## src/rtl/mux_4_arbiter.sv

```systemverilog
// Round-robin owner arbitration for a shared 4:1-multiplexed resource.
// Registered one-hot grant plus mux select, one dead cycle between owners, bounded hold time.
//
// state | meaning
// ------+------------------------------------------------------------
// IDLE  | no owner, arbitrate every cycle
// GRANT | owner (select) holds the resource, hold timer running
// GAP   | single dead cycle after a release, then arbitrate as IDLE
module mux_4_arbiter #(
    parameter int unsigned MAX_HOLD = 8,
    parameter int unsigned CNT_W    = 4
) (
    input  logic       clk,
    input  logic       rst_n,
    input  logic [3:0] req,
    output logic [3:0] grant,
    output logic [1:0] select,
    output logic       valid,
    output logic       timeout
);

    typedef enum logic [1:0] {
        IDLE  = 2'd0,
        GRANT = 2'd1,
        GAP   = 2'd2
    } state_t;

    // Hold timer counts down from MAX_HOLD-1; terminal count zero marks the last allowed cycle.
    localparam logic [CNT_W-1:0] HOLD_LOAD = CNT_W'(MAX_HOLD - 1);

    state_t           state_q, state_d;
    logic [3:0]       grant_q, grant_d;
    logic [1:0]       select_q, select_d;
    logic             valid_q, valid_d;
    logic             timeout_q, timeout_d;
    logic [CNT_W-1:0] hold_q, hold_d;
    logic [1:0]       ptr_q, ptr_d;

    logic [7:0]       req_dbl;
    logic [3:0]       req_rot;
    logic [1:0]       win_ofs;
    logic [1:0]       winner;
    logic             owner_req;
    logic             hold_tc;

    // Rotate requests so the pointer position becomes bit 0, then take the lowest set bit.
    always_comb begin
        req_dbl = {req, req};
        req_rot = req_dbl[ptr_q +: 4];
        win_ofs = 2'd0;
        if (req_rot[0])      win_ofs = 2'd0;
        else if (req_rot[1]) win_ofs = 2'd1;
        else if (req_rot[2]) win_ofs = 2'd2;
        else if (req_rot[3]) win_ofs = 2'd3;
        winner = ptr_q + win_ofs;
    end

    assign owner_req = req[select_q];
    assign hold_tc   = (hold_q == '0);

    always_comb begin
        state_d   = state_q;
        grant_d   = grant_q;
        select_d  = select_q;
        valid_d   = valid_q;
        timeout_d = 1'b0;
        hold_d    = hold_q;
        ptr_d     = ptr_q;

        unique case (state_q)
            IDLE, GAP: begin
                if (|req) begin
                    state_d  = GRANT;
                    grant_d  = 4'b0001 << winner;
                    select_d = winner;
                    valid_d  = 1'b1;
                    hold_d   = HOLD_LOAD;
                end else begin
                    state_d = IDLE;
                    grant_d = 4'b0000;
                    valid_d = 1'b0;
                end
            end
            GRANT: begin
                if (!owner_req || hold_tc) begin
                    state_d   = GAP;
                    grant_d   = 4'b0000;
                    valid_d   = 1'b0;
                    timeout_d = owner_req;
                    ptr_d     = select_q + 2'd1;
                end else begin
                    hold_d = hold_q - CNT_W'(1);
                end
            end
            default: begin
                state_d = IDLE;
                grant_d = 4'b0000;
                valid_d = 1'b0;
            end
        endcase
    end

    always_ff @(posedge clk or negedge rst_n) begin
        if (!rst_n) begin
            state_q   <= IDLE;
            grant_q   <= 4'b0000;
            select_q  <= 2'd0;
            valid_q   <= 1'b0;
            timeout_q <= 1'b0;
            hold_q    <= '0;
            ptr_q     <= 2'd0;
        end else begin
            state_q   <= state_d;
            grant_q   <= grant_d;
            select_q  <= select_d;
            valid_q   <= valid_d;
            timeout_q <= timeout_d;
            hold_q    <= hold_d;
            ptr_q     <= ptr_d;
        end
    end

    assign grant   = grant_q;
    assign select  = select_q;
    assign valid   = valid_q;
    assign timeout = timeout_q;

endmodule

```

## config.mk

```make
export PLATFORM = ihp-sg13g2
export DESIGN_NAME = mux_4_arbiter
export DESIGN_NICKNAME = d
export VERILOG_FILES = /design/src/rtl/mux_4_arbiter.sv
export SDC_FILE = /design/constraint.sdc
export NUM_CORES = 1
export LEC_CHECK = 0
export ABC_AREA = 1
export BUFFER_PORTS_ARGS = -buffer_cell sg13g2_buf_1
export CAP_MARGIN = 0
export CORE_AREA = 20 20 83 86
export CTS_CLUSTER_SIZE = 6
export DETAILED_ROUTE_END_ITERATION = 10
export DIE_AREA = 0 0 103 106
export PLACE_DENSITY = 0.71
export SETUP_SLACK_MARGIN = 0.2
export SYNTH_ARGS = -nofsm -noshare
export SYNTH_HDL_FRONTEND = slang
export SYNTH_SLANG_ARGS = --single-unit
```

## constraint.sdc

```tcl
create_clock -name clk -period 1 [get_ports clk]
set_clock_uncertainty 0.15 [all_clocks]
set_input_delay 0.1 -clock clk [delete_from_list [all_inputs] [get_ports clk]]
set_output_delay 0.1 -clock clk [all_outputs]
set_load 0.005 [all_outputs]
```

## ihp-sg13g2_excerpts/config.mk

```make
# Excerpt of ihp-sg13g2/config.mk
# The design's config.mk overrides what is set with ?=.
export DONT_USE_CELLS += \
sg13g2_lgcp_1 \
sg13g2_sighold \
sg13g2_slgcp_1 \
sg13g2_dfrbp_2
export CORE_MARGIN ?= 17.5
export PLACE_DENSITY ?= 0.65
export MIN_ROUTING_LAYER    ?= Metal2
export MAX_ROUTING_LAYER    ?= Metal5
```

## ihp-sg13g2_excerpts/tech.lef

```lef
# Excerpt of ihp-sg13g2/lef/sg13g2_tech.lef
LAYER Metal1
  TYPE ROUTING ;
  DIRECTION HORIZONTAL ;
  PITCH 0.42 ;
  WIDTH 0.16 ;
END Metal1
LAYER Metal2
  TYPE ROUTING ;
  DIRECTION VERTICAL ;
  PITCH 0.48 ;
  WIDTH 0.20 ;
END Metal2
LAYER Metal3
  TYPE ROUTING ;
  DIRECTION HORIZONTAL ;
  PITCH 0.42 ;
  WIDTH 0.20 ;
END Metal3
LAYER Metal4
  TYPE ROUTING ;
  DIRECTION VERTICAL ;
  PITCH 0.48 ;
  WIDTH 0.20 ;
END Metal4
LAYER Metal5
  TYPE ROUTING ;
  DIRECTION HORIZONTAL ;
  PITCH 0.42 ;
  WIDTH 0.20 ;
END Metal5
# Excerpt of ihp-sg13g2/lef/sg13g2_stdcell.lef
SITE CoreSite
  CLASS CORE ;
  SIZE 0.48 BY 3.78 ;
END CoreSite
```

## ihp-sg13g2_excerpts/setRC.tcl

```tcl
# Excerpt of ihp-sg13g2/setRC.tcl
# kohm/um and pF/um, for estimates until the routed wires are extracted.
set_layer_rc -layer Metal2 -resistance 2.53519E-03 -capacitance 1.69121E-04
set_layer_rc -layer Metal3 -resistance 1.54329E-03 -capacitance 1.82832E-04
set_layer_rc -layer Metal4 -resistance 6.31424E-04 -capacitance 1.66454E-04
set_layer_rc -layer Metal5 -resistance 6.84051E-04 -capacitance 8.57431E-05
set_wire_rc -signal -resistance 2.07259E-03 -capacitance 1.73072E-04
set_wire_rc -clock -resistance 2.48603E-03 -capacitance 1.44812E-04
```

## ihp-sg13g2_excerpts/cells.lib

```liberty
/* An excerpt, not the whole library; the values are those that the flow read. It holds, for a
   selection of cell families, the type with the most total area after synthesis (run 1). It also
   covers part of the worst setup path after synthesis (run 1). Delay tables are given for some arcs
   of that path. Everything else is left out. */
/* ihp-sg13g2/lib/sg13g2_stdcell_typ_1p20V_25C.lib */
library (sg13g2_stdcell_typ_1p20V_25C) {
  delay_model : table_lookup;
  capacitive_load_unit (1,pf);
  leakage_power_unit : "1pW";
  time_unit : "1ns";
  voltage_unit : "1V";
  nom_temperature : 25;
  nom_voltage : 1.2;
  operating_conditions (sg13g2_stdcell_typ_1p20V_25C) {
    process : 1;
    temperature : 25;
    voltage : 1.2;
  }
  lu_table_template (TIMING_DELAY_7x7ds1) {
    variable_1 : input_net_transition;
    variable_2 : total_output_net_capacitance;
  }
  cell (sg13g2_dfrbpq_1) {
    area : 48.9888;
    cell_leakage_power : 510.516;
    pin (Q) {
      direction : "output";
      function : "IQ";
      timing () {
        related_pin : "CLK";
        timing_sense : non_unate;
        timing_type : rising_edge;
        cell_rise (TIMING_DELAY_7x7ds1) {
          index_1 ("0.0186, 0.0966, 0.174, 0.3294, 0.6408, 1.263, 2.5074");
          index_2 ("0.001, 0.0234, 0.039, 0.0648, 0.108, 0.18, 0.3");
          values ( \
            "0.156312, 0.221556, 0.264872, 0.336742, 0.456284, 0.655461, 0.98727", \
            "0.193883, 0.259702, 0.303134, 0.374646, 0.494267, 0.693571, 1.02603", \
            "0.219552, 0.28525, 0.328671, 0.400172, 0.519756, 0.718981, 1.05283", \
            "0.258003, 0.323679, 0.367198, 0.438686, 0.558207, 0.75734, 1.0894", \
            "0.313349, 0.378983, 0.422406, 0.494019, 0.613563, 0.812697, 1.14462", \
            "0.389671, 0.455303, 0.498808, 0.570266, 0.689911, 0.889149, 1.22102", \
            "0.492522, 0.55849, 0.601935, 0.673454, 0.793027, 0.992345, 1.32417" \
          );
        }
      }
    }
    pin (CLK) {
      direction : "input";
      capacitance : 0.00276968;
    }
    pin (D) {
      direction : "input";
      capacitance : 0.00141962;
    }
    pin (RESET_B) {
      direction : "input";
      capacitance : 0.00508666;
    }
    ff (IQ,IQN) {
      clear : "RESET_B'";
      clocked_on : "CLK";
      next_state : "D";
    }
  }
  cell (sg13g2_inv_1) {
    area : 5.4432;
    cell_leakage_power : 63.0032;
    pin (Y) {
      direction : "output";
      function : "!(A)";
    }
    pin (A) {
      direction : "input";
      capacitance : 0.00286745;
    }
  }
  cell (sg13g2_nand2_1) {
    area : 7.2576;
    cell_leakage_power : 81.2456;
    pin (Y) {
      direction : "output";
      function : "!(A*B)";
    }
    pin (A) {
      direction : "input";
      capacitance : 0.00288593;
    }
    pin (B) {
      direction : "input";
      capacitance : 0.00297812;
    }
  }
  cell (sg13g2_nand2b_1) {
    area : 9.072;
    pin (Y) {
      direction : "output";
      function : "!(!A_N*B)";
      timing () {
        related_pin : "A_N";
        timing_sense : positive_unate;
        timing_type : combinational;
        cell_fall (TIMING_DELAY_7x7ds1) {
          index_1 ("0.0186, 0.0966, 0.174, 0.3294, 0.6408, 1.263, 2.5074");
          index_2 ("0.001, 0.0234, 0.039, 0.0648, 0.108, 0.18, 0.3");
          values ( \
            "0.0626503, 0.158686, 0.222765, 0.32854, 0.505194, 0.799829, 1.29049", \
            "0.0948581, 0.191487, 0.25572, 0.361616, 0.538731, 0.83314, 1.32399", \
            "0.11484, 0.211766, 0.276001, 0.381948, 0.558875, 0.853438, 1.34449", \
            "0.142651, 0.240671, 0.305152, 0.411212, 0.588038, 0.882696, 1.37386", \
            "0.179495, 0.280579, 0.34457, 0.450354, 0.627321, 0.922105, 1.41301", \
            "0.224471, 0.333789, 0.397423, 0.502937, 0.67897, 0.973889, 1.46451", \
            "0.27708, 0.403655, 0.467955, 0.573956, 0.750569, 1.04411, 1.53455" \
          );
        }
      }
    }
    pin (A_N) {
      direction : "input";
      capacitance : 0.00224218;
    }
    pin (B) {
      direction : "input";
      capacitance : 0.00302537;
    }
  }
  cell (sg13g2_o21ai_1) {
    area : 9.072;
    cell_leakage_power : 126.64;
    pin (Y) {
      direction : "output";
      function : "!((A1+A2)*B1)";
    }
    pin (A1) {
      direction : "input";
      capacitance : 0.00337155;
    }
    pin (A2) {
      direction : "input";
      capacitance : 0.0033406;
    }
    pin (B1) {
      direction : "input";
      capacitance : 0.00320963;
    }
  }
}
```

# Use of the excerpt's cells after synthesis (run 1)
# synth_cells_by_type
cell_type	count	total_area_um2
dfrbpq_1	15	734.8
nand2_1	38	275.8
o21ai_1	13	117.9
inv_1	10	54.4
nand2b_1	2	18.1
types not in the excerpt (11)	36	332.0
all cells	114	1533.1

# Slew, load and delay along the worst setup path after synthesis (run 1)
# No wires, ideal clock.
# synth_path_start
kind	register to register
launch_clock_arrival_ns	0.0000
# synth_arcs
cell_type	pins	edges	in_slew_ns	fanout	load_pF	arc_delay_ns
dfrbpq_1	CLK -> Q	rise -> rise	0.0000	6	0.0266	0.2213
nand2_1	B -> Y	rise -> fall	0.1159	2	0.0058	0.0868
nand3_1	B -> Y	fall -> rise	0.0554	1	0.0060	0.0582
nand2_2	B -> Y	rise -> fall	0.0530	2	0.0051	0.0534
nand2b_1	A_N -> Y	fall -> fall	0.0332	1	0.0055	0.0880
nand2_2	A -> Y	fall -> rise	0.0486	2	0.0058	0.0356
nand3_1	A -> Y	rise -> fall	0.0365	4	0.0116	0.1157
a21oi_1	A2 -> Y	fall -> rise	0.1259	2	0.0062	0.1222
nand2_1	B -> Y	rise -> fall	0.0905	1	0.0028	0.0664
nand2_1	A -> Y	fall -> rise	0.0368	1	0.0014	0.0289
# synth_path_end
arrival_ns	0.8764
required_ns	0.7333
slack_ns	-0.1431

==> impl_metrics.env, run 1 <==
export IMPL_outcome="finished, violations left"
export IMPL_violations="setup timing"
export IMPL_slew_headroom=0.909
export IMPL_finalSetupViolations=15
export IMPL_final_cell_area_um2=2200
export IMPL_leakage_uw=0.114
export IMPL_r2r_cells=12
export IMPL_synth_largest_area_cell="dfrbpq_1"
export IMPL_rsz0062_at_grt="true"
export IMPL_clk_latency_ps=180
export IMPL_hold_violations=0
export IMPL_grt_remaining_overflow=0
export IMPL_period_share=1.33
export IMPL_grt_start_max_net_pins=9
export IMPL_grt_pass1_wl_um=5310
export IMPL_start_util=0.406
export IMPL_rows=16
export IMPL_synth_area_top_cells="dfrbpq_1 (48%), nand2_1 (18%), o21ai_1 (7.7%), nand3_1 (6.5%), inv_1 (3.6%)"
export IMPL_syn_nets=120
export IMPL_synth_area_um2=1530
export IMPL_drc=0
export IMPL_synth_top_area_share=0.479
export IMPL_cts_tree="built"
export IMPL_ant_nets=0
export IMPL_net_switching_power_uw=1170
export IMPL_syn_avg_cell_area_um2=13.4
export IMPL_pwr_share_seq=0.382
export IMPL_die_y_um=106
export IMPL_p_int_uw=2060
export IMPL_ys_seq_elements=15
export IMPL_drive_gt1_frac=0.261
export IMPL_drtIter0Drc=53
export IMPL_clk_path_buf_depth=2
export IMPL_min_to="hold_q[3]"
export IMPL_wl_metal2_um=2010
export IMPL_layout_common_cells="buf_1 (51), nand2_1 (28), nand2_2 (15), o21ai_1 (13)"
export IMPL_placed_cell_area_um2=1870
export IMPL_holdPathStages=1
export IMPL_area_delta_synth_final_pct=43.4
export IMPL_route_metal3_wl_um=1350
export IMPL_final_setup_tns_ps=-3330
export IMPL_routed_top_layer="Metal4"
export IMPL_finalWirelength_um=3420
export IMPL_power_switching_share=0.363
export IMPL_synthCells=114
export IMPL_rr_startpoint="ptr_q[0]"
export IMPL_drtPass1Iterations=4
export IMPL_placed_cells=158
export IMPL_yosysWarnings=1
export IMPL_grt_usage=0.0437
export IMPL_rrSetupSlack_ps=-330
export IMPL_grt_pass1_vias=924
export IMPL_die_w_um=103
export IMPL_cp_max_fo=6
export IMPL_fanout_violations=0
export IMPL_fin_ws_ps=-328
export IMPL_ir_drop_mv=14.1
export IMPL_max_freq_mhz=753
export IMPL_die_area_um2=10900
export IMPL_arrival_ps=1220
export IMPL_clkSinkCount=15
export IMPL_layout_min_cycle_time_ps=1330
export IMPL_antenna_found_initial=0
export IMPL_worst_pin_slew_ps=229
export IMPL_synth_cell_types=16
export IMPL_routed_via_count=942
export IMPL_hold_path_class="reg2reg"
export IMPL_clock_root_buffer="buf_2"
export IMPL_portBuffers=13
export IMPL_wl_per_cell_um=19.0
export IMPL_clockPowerShare=0.082
export IMPL_hp_start="hold_q[3]"
export IMPL_worstReg2RegEnd="select[0]"
export IMPL_antenna_cells=0
export IMPL_clk_pin_slew_ps=50
export IMPL_core_area_um2=3770
export IMPL_fin_nets=185
export IMPL_pwr_share_comb=0.537
export IMPL_layout_commonest_cell="buf_1"
export IMPL_drt_vias_per_instance=5.23
export IMPL_wl_metal4_um=62
export IMPL_ios=14
export IMPL_maxCapViolations=0
export IMPL_total_power_uw=3230
export IMPL_htree_num_levels=2
export IMPL_cts_made_buffers=5
export IMPL_power_density_nw_per_um2=1470
export IMPL_startpoint_type="flop"
export IMPL_hpwl_um=2310
export IMPL_tap_cells=0
export IMPL_crit_type="reg2reg"
export IMPL_fin_cells=180
export IMPL_gp_congestion=0.480
export IMPL_crit_path_end_kind="flop"
export IMPL_crit_required_ps=900
export IMPL_maxSlewViolCount=0
export IMPL_ys_seq_area_frac=0.479
export IMPL_postCtsHoldBufs=0
==> cell families (layout without fill, tap and decap cells) <==
kind of cell,count (synthesis),count (layout),synth area share
compound gates,18,18,0.108
xor+xnor,1,1,0.00947
buf+inv,15,81,0.0639
flops,15,15,0.479
simple gates,65,65,0.340
==> area by class of cell <==
cell class	instances	area [µm²]
inverters	15	105
multi-input cells	84	766
clock buffers	7	59.9
fillers	202	1570
repair buffers	58	521
flip-flops and latches	15	742
clock inverters	1	5.44
==> state kept, by name, indices dropped and copies added (netlist names) <==
register and flops:
grant 4, hold_q 4, ptr_q 2, select 2, state_q 1, timeout 1
valid 1
==> worst max-delay path, cell delays in order (launching register included) <==
cell      delay, ps
dfrbpq_2        230
inv_4            50
nand2_2          40
nand3_1          90
nand2_2          50
nand2b_1         80
nand2_2          60
nand3_1          60
buf_4           110
nand3_1          90
buf_1            90
buf_1            70
o21ai_1          40
==> worst max path at each step <==
stage / startpoint / endpoint / slack [ps] / cells past startpoint
2_1_floorplan: ptr_q[0] / grant[0] / -90 / 9
3_3_place_gp: ptr_q[1] / select[0] / -190 / 7
3_5_place_dp: ptr_q[0] / grant[2] / -230 / 11
4_1_cts: ptr_q[0] / grant[3] / -250 / 10
5_1_grt: ptr_q[0] / select[0] / -410 / 12
6_report: ptr_q[0] / select[0] / -330 / 12
==> power by group through the flow <==
stage | registers (µW) | logic (µW) | clock network (µW)
global placement | 1220 | 1170 | 0
CTS | 1230 | 1430 | 268
floorplan | 1230 | 731 | 0
finish | 1230 | 1730 | 264
global route | 1250 | 1920 | 295
detailed placement | 1230 | 1210 | 0
==> timing repair <==
item,4_1_cts,5_1_grt
pin swaps,8,10
gates resized for setup,18,11
endpoints found under the setup margin,17,17
setup buffers,7,7
==> synthesized netlist by cell type <==
| cell type | n |
|---|---|
| xor2_1 | 1 |
| nand3_1 | 11 |
| inv_2 | 3 |
| dfrbpq_1 | 15 |
| and2_1 | 1 |
| nor2_2 | 1 |
| nor2_1 | 6 |
| a22oi_1 | 1 |
| nand2_2 | 5 |
| a21oi_1 | 4 |
| o21ai_1 | 13 |
| nand2b_1 | 2 |
| inv_1 | 10 |
| nor3_1 | 1 |
| inv_4 | 2 |
| nand2_1 | 38 |
==> through the flow <==
stage                      util  hold WS [ps]  setup WS [ps]
after floorplan               -          47.0          -91.6
after global placement    0.494           118           -194
after detailed placement  0.494           121           -229
after CTS                 0.548           136           -249
after global routing      0.583           144           -410
final                     0.583           140           -328
==> per-layer routing <==
| metal | global-route usage | vias to the layer above |
|---|---|---|
| Metal3 | 0.0632 | 16 |
| Metal4 | 0 | 0 |
| Metal2 | 0.120 | 422 |
| Metal5 | 0 | - |
| Metal1 | - | 504 |
Power figures use the tool's default switching activity.
==> run 2: changes to the inputs <==
--- a/config.mk
+++ b/config.mk
@@ -12,6 +12,7 @@
 export CTS_CLUSTER_SIZE = 6
 export DETAILED_ROUTE_END_ITERATION = 10
 export DIE_AREA = 0 0 103 106
+export GPL_TIMING_DRIVEN = 0
 export PLACE_DENSITY = 0.71
 export SETUP_SLACK_MARGIN = 0.2
 export SYNTH_ARGS = -nofsm -noshare
==> impl_metrics.env, run 2 (synthesis gave the netlist of run 1 again) <==
export IMPL_outcome="finished, violations left"
export IMPL_violations="setup timing"
export IMPL_startpoint_type="flop"
export IMPL_hp_start="hold_q[3]"
export IMPL_place_ws_ps=-247
export IMPL_slew_headroom=0.915
export IMPL_max_freq_mhz=784
export IMPL_clock_root_buffer="buf_2"
export IMPL_ant_nets=0
export IMPL_grt_start_max_net_pins=9
export IMPL_crit_path_end_kind="flop"
export IMPL_gp_congestion=0.481
export IMPL_rsz0062_at_grt="true"
export IMPL_fin_ws_ps=-275
export IMPL_max_stage_delay_ps=250
export IMPL_clk_latency_ps=190
export IMPL_grt_remaining_overflow=0
export IMPL_layout_commonest_cell="buf_1"
export IMPL_cp_max_fo=6
export IMPL_critical_path_buf_inv_count=1
export IMPL_drc=0
export IMPL_finalSetupViolations=15
export IMPL_die_area_um2=10900
export IMPL_rr_startpoint="ptr_q[0]"
export IMPL_htree_num_levels=2
export IMPL_arrival_ps=1200
export IMPL_hold_path_class="reg2reg"
export IMPL_crit_family="simple AND/OR/NAND/NOR gates"
export IMPL_maxSlewViolCount=0
export IMPL_layout_common_cells="buf_1 (32), nand2_2 (23), nand2_1 (20), o21ai_1 (13)"
export IMPL_holdPathStages=1
export IMPL_rrSetupSlack_ps=-280
export IMPL_crit_required_ps=920
export IMPL_portBuffers=13
export IMPL_path_cells="inv_4, nand2_2, nand3_1, o21ai_1, nand3_1, a21oi_2, nand2_1, nand2_1"
export IMPL_worstReg2RegEnd="grant[2]"
export IMPL_leakage_uw=0.122
export IMPL_drive_gt1_frac=0.321
export IMPL_start_util=0.406
export IMPL_drtIter0Drc=70
export IMPL_ir_drop_mv=15.8
export IMPL_tap_cells=0
export IMPL_regArea_um2=742
export IMPL_antenna_cells=0
export IMPL_die_y_um=106
export IMPL_core_area_um2=3770
export IMPL_maxCapViolations=0
export IMPL_ios=14
export IMPL_wl_per_cell_um=18.8
export IMPL_hold_violations=0
export IMPL_clkSinkCount=15
export IMPL_die_w_um=103
export IMPL_power_density_nw_per_um2=1470
export IMPL_crit_slowest_cell="dfrbpq_2"
export IMPL_fin_nets=161
export IMPL_clk_path_buf_depth=2
export IMPL_clk_pin_slew_ps=50
export IMPL_cts_made_buffers=5
export IMPL_n_fill_cell=220
export IMPL_area_delta_synth_final_pct=29.7
export IMPL_grt_pass1_wl_um=4670
export IMPL_worst_pin_slew_ps=212
export IMPL_crit_type="reg2reg"
export IMPL_drtPass1Iterations=4
export IMPL_antenna_found_initial=0
export IMPL_final_setup_tns_ps=-3130
export IMPL_startpoint="ptr_q[0]"
export IMPL_layout_min_cycle_time_ps=1280
export IMPL_routed_via_count=868
export IMPL_multi_input_area_um2=798
export IMPL_period_share=1.28
export IMPL_fanout_violations=0
export IMPL_finalWirelength_um=2940
export IMPL_grt_usage=0.0387
export IMPL_hpwl_um=2020
export IMPL_rows=16
export IMPL_grt_pass1_vias=827
export IMPL_min_to="hold_q[3]"
export IMPL_r2r_cells=8
export IMPL_cts_tree="built"
export IMPL_drt_vias_per_instance=5.56
==> run 2: area by class of cell <==
type,instances,area share
timing repair buffer,34,0.142
multi-input combinational,84,0.401
sequential,15,0.373
inverter,15,0.0502
clock buffer,7,0.0301
clock inverter,1,0.00274
==> run 2: stage by stage <==
| step | total power [µW] | hold WS [ps] | instances | util | area (µm²) |
|---|---|---|---|---|---|
| after global routing | 3130 | 141 | 156 | 0.527 | 1990 |
| after detailed placement | 2210 | 119 | 129 | 0.438 | 1650 |
| final | 2910 | 135 | 156 | 0.527 | 1990 |
| after CTS | 2600 | 135 | 148 | 0.481 | 1820 |
| after global placement | 2180 | 118 | 127 | 0.434 | 1640 |
| after floorplan | 1960 | 47.0 | 114 | - | 1540 |
==> run 2: per-layer routing <==
metal / wire (µm) / GRT usage
Metal5: 0 / 0
Metal4: 60 / 0
Metal3: 1290 / 0.0602
Metal2: 1590 / 0.101
==> run 2: how the worst max path moves through the flow <==
| stage | end | slack (ps) | depth (start not counted) |
|---|---|---|---|
| after floorplan | grant[0] | -90 | 9 |
| after global placement | grant[3] | -220 | 9 |
| after detailed placement | ptr_q[1] | -250 | 8 |
| after CTS | grant[3] | -230 | 9 |
| after global routing | select[1] | -380 | 9 |
| final | grant[2] | -280 | 8 |
==> run 2: timing repair <==
action	CTS	global route
hold buffers	0	0
pin swaps	6	14
endpoints found under the setup margin	15	17
resized for setup	6	26
setup buffers	11	8
==> run 2: where the power goes <==
part | total (µW) | internal [µW] | switching, µW
Sequential | 1250 | 1130 | 118
Clock | 270 | 124 | 146
Combinational | 1390 | 569 | 823
Total | 2910 | 1830 | 1090
==> run 3: changes to the inputs <==
--- a/config.mk
+++ b/config.mk
@@ -5,7 +5,7 @@
 export SDC_FILE = /design/constraint.sdc
 export NUM_CORES = 1
 export LEC_CHECK = 0
-export ABC_AREA = 1
+export ABC_AREA = 0
 export BUFFER_PORTS_ARGS = -buffer_cell sg13g2_buf_1
 export CAP_MARGIN = 0
 export CORE_AREA = 20 20 83 86
@@ -13,7 +13,8 @@
 export DETAILED_ROUTE_END_ITERATION = 10
 export DIE_AREA = 0 0 103 106
 export GPL_TIMING_DRIVEN = 0
-export PLACE_DENSITY = 0.71
+export HOLD_SLACK_MARGIN = 0.02
+export PLACE_DENSITY = 0.68
 export SETUP_SLACK_MARGIN = 0.2
 export SYNTH_ARGS = -nofsm -noshare
 export SYNTH_HDL_FRONTEND = slang
==> impl_metrics.env, run 3 <==
export IMPL_rsz0062_at_grt="true"
export IMPL_ios=14
export IMPL_regArea_um2=744
export IMPL_cp_max_fo=7
export IMPL_layout_common_cells="buf_1 (27), o21ai_1 (11), dfrbpq_1 (10), nand2_1 (7), buf_2 (6)"
export IMPL_postCtsHoldBufs=0
export IMPL_maxSlewViolCount=0
export IMPL_timing_hold_ws_ps=51.4
export IMPL_crit_path_end_kind="flop"
export IMPL_worst_pin_slew_ps=249
export IMPL_syn_avg_cell_area_um2=16.3
export IMPL_clock_root_buffer="buf_2"
export IMPL_n_fill_cell=231
export IMPL_yosysWarnings=1
export IMPL_synth_top_area_share=0.507
export IMPL_cts_tree="built"
export IMPL_grt_pass1_wl_um=4720
export IMPL_rows=16
export IMPL_multi_input_area_um2=713
export IMPL_ys_seq_elements=15
export IMPL_placed_cells=105
export IMPL_layout_min_cycle_time_ps=1180
export IMPL_crit_type="reg2reg"
export IMPL_htree_num_levels=2
export IMPL_synth_comb_area_leader="simple AND/OR/NAND/NOR gates"
export IMPL_fin_nets=131
export IMPL_fanout_violations=0
export IMPL_maxCapViolations=0
export IMPL_leakage_uw=0.127
export IMPL_ys_seq_area_frac=0.507
export IMPL_synth_area_um2=1450
export IMPL_cts_made_buffers=5
export IMPL_hold_path_class="in2reg"
export IMPL_total_power_uw=2550
export IMPL_grt_pass1_vias=745
export IMPL_synth_cell_types=25
export IMPL_grt_remaining_overflow=0
export IMPL_slew_headroom=0.901
export IMPL_synth_largest_area_cell="dfrbpq_1"
export IMPL_synth_xor_area_frac=0.0100
export IMPL_drc=0
export IMPL_drtIter0Drc=61
export IMPL_violations="setup timing"
export IMPL_finalWirelength_um=2860
export IMPL_place_ws_ps=-350
export IMPL_synth_compound_area_frac=0.145
export IMPL_startpoint_type="flop"
export IMPL_wl_metal4_um=15
export IMPL_grt_start_max_net_pins=9
export IMPL_drt_vias_per_instance=5.88
export IMPL_core_area_um2=3770
export IMPL_clk_pin_slew_ps=60
export IMPL_final_util=0.502
export IMPL_layout_commonest_cell="buf_1"
export IMPL_synth_area_top_cells="dfrbpq_1 (51%), o21ai_1 (6.9%), nand2_1 (5.5%), a21oi_1 (5.0%), nor2b_1 (3.8%)"
export IMPL_period_share=1.18
export IMPL_finalSetupViolations=15
export IMPL_power_density_nw_per_um2=1350
export IMPL_die_area_um2=10900
export IMPL_clk_latency_ps=180
export IMPL_fin_ws_ps=-184
export IMPL_drive_gt1_frac=0.262
export IMPL_arrival_ps=1090
export IMPL_fin_cells=126
export IMPL_route_metal3_wl_um=1260
export IMPL_synth_mux_area_frac=0.0388
export IMPL_tap_cells=0
export IMPL_drtPass1Iterations=4
export IMPL_hpwl_um=2000
export IMPL_wl_metal2_um=1580
export IMPL_clk_path_buf_depth=2
export IMPL_wl_per_cell_um=22.7
export IMPL_yosysMostFrequentCell="dfrbpq_1"
export IMPL_start_util=0.384
export IMPL_die_w_um=103
export IMPL_antenna_found_initial=0
export IMPL_portBuffers=12
export IMPL_outcome="finished, violations left"
export IMPL_max_freq_mhz=845
export IMPL_syn_nets=95
export IMPL_area_delta_synth_final_pct=30.8
export IMPL_synthSimpleGateAreaFrac=0.249
export IMPL_gp_congestion=0.491
export IMPL_antenna_cells=0
export IMPL_synthCells=89
export IMPL_hold_violations=0
export IMPL_synthTopCellsByCount="dfrbpq_1 (15), nand2_1 (11), o21ai_1 (11)"
export IMPL_ant_nets=0
export IMPL_die_y_um=106
export IMPL_crit_required_ps=910
export IMPL_ir_drop_mv=8.55
export IMPL_ys_flop_type="dfrbpq_1"
export IMPL_routed_via_count=741
export IMPL_grt_usage=0.0400
export IMPL_clkSinkCount=15
==> run 3: cell count changes after synthesis, moves of 3 or more <==
cell     change
nand2_2      -5
inv_2        -3
a21oi_1      +4
inv_1        -5
nor3_1       +3
nor2b_1      +6
and2_1       +3
nand2_1     -27
nand3_1     -10
==> run 3: routing by layer <==
layer / GRT usage / part of all wire / vias to the layer above
Metal2: 0.109 / 0.55 / 343
Metal5: 0 / 0 / -
Metal4: 0 / 0.0053 / 0
Metal3: 0.0589 / 0.44 / 6
Metal1: - / - / 392
==> run 3: worst max-delay path, stage by stage, from the launching register on <==
cell	delay (ps)
dfrbpq_2	220
or4_1	240
and3_1	110
buf_8	80
or2_2	160
a21oi_2	80
a21oi_2	30
==> run 3: power by group <==
part / switching (µW) / total [µW] / internal (µW)
Combinational: 459 / 1010 / 551
Clock: 141 / 265 / 124
Sequential: 135 / 1280 / 1140
==> run 3: stage by stage <==
step	instance area, µm²	setup TNS, ps
2_1_floorplan	1490	-507
3_3_place_gp	1580	-1630
3_5_place_dp	1610	-3170
4_1_cts	1830	-1670
5_1_grt	1900	-2140
6_report	1900	-1410
==> run 3: path summary, 6_finish.rpt <==
path,startpoint,endpoint,slack (ps),depth (start not counted)
max,hold_q[0],hold_q[1],-180,6
min reg2reg,hold_q[3],hold_q[3],130,2
min,req[3],grant[0],50,4
max reg2reg,hold_q[0],hold_q[1],-180,6
min in group asynchronous,rst_n,select[1],190,2
max in group asynchronous,rst_n,select[0],440,2
==> run 3: layout make-up <==
class / count / share of cell area
Sequential cell: 15 / 0.392
Multi-Input combinational cell: 66 / 0.376
Timing Repair Buffer: 29 / 0.144
Buffer: 3 / 0.0373
Clock buffer: 7 / 0.0316
Inverter: 5 / 0.0153
Clock inverter: 1 / 0.00287
==> run 3: kinds of logic (layout without fill, tap and decap cells) <==
family	after synthesis	after routing
DFF	15	15
xor gates and xnor gates	1	1
buffers and inverters	8	45
muxes	2	2
and+or+nand+nor	41	41
AOI/OAI and AO/OA	22	22
==> run 3: timing repair <==
| item | 4_1_cts | 5_1_grt |
|---|---|---|
| resized for setup | 13 | 9 |
| pin swaps | 4 | 3 |
| endpoints found under the setup margin | 15 | 18 |
| setup buffers | 10 | 3 |
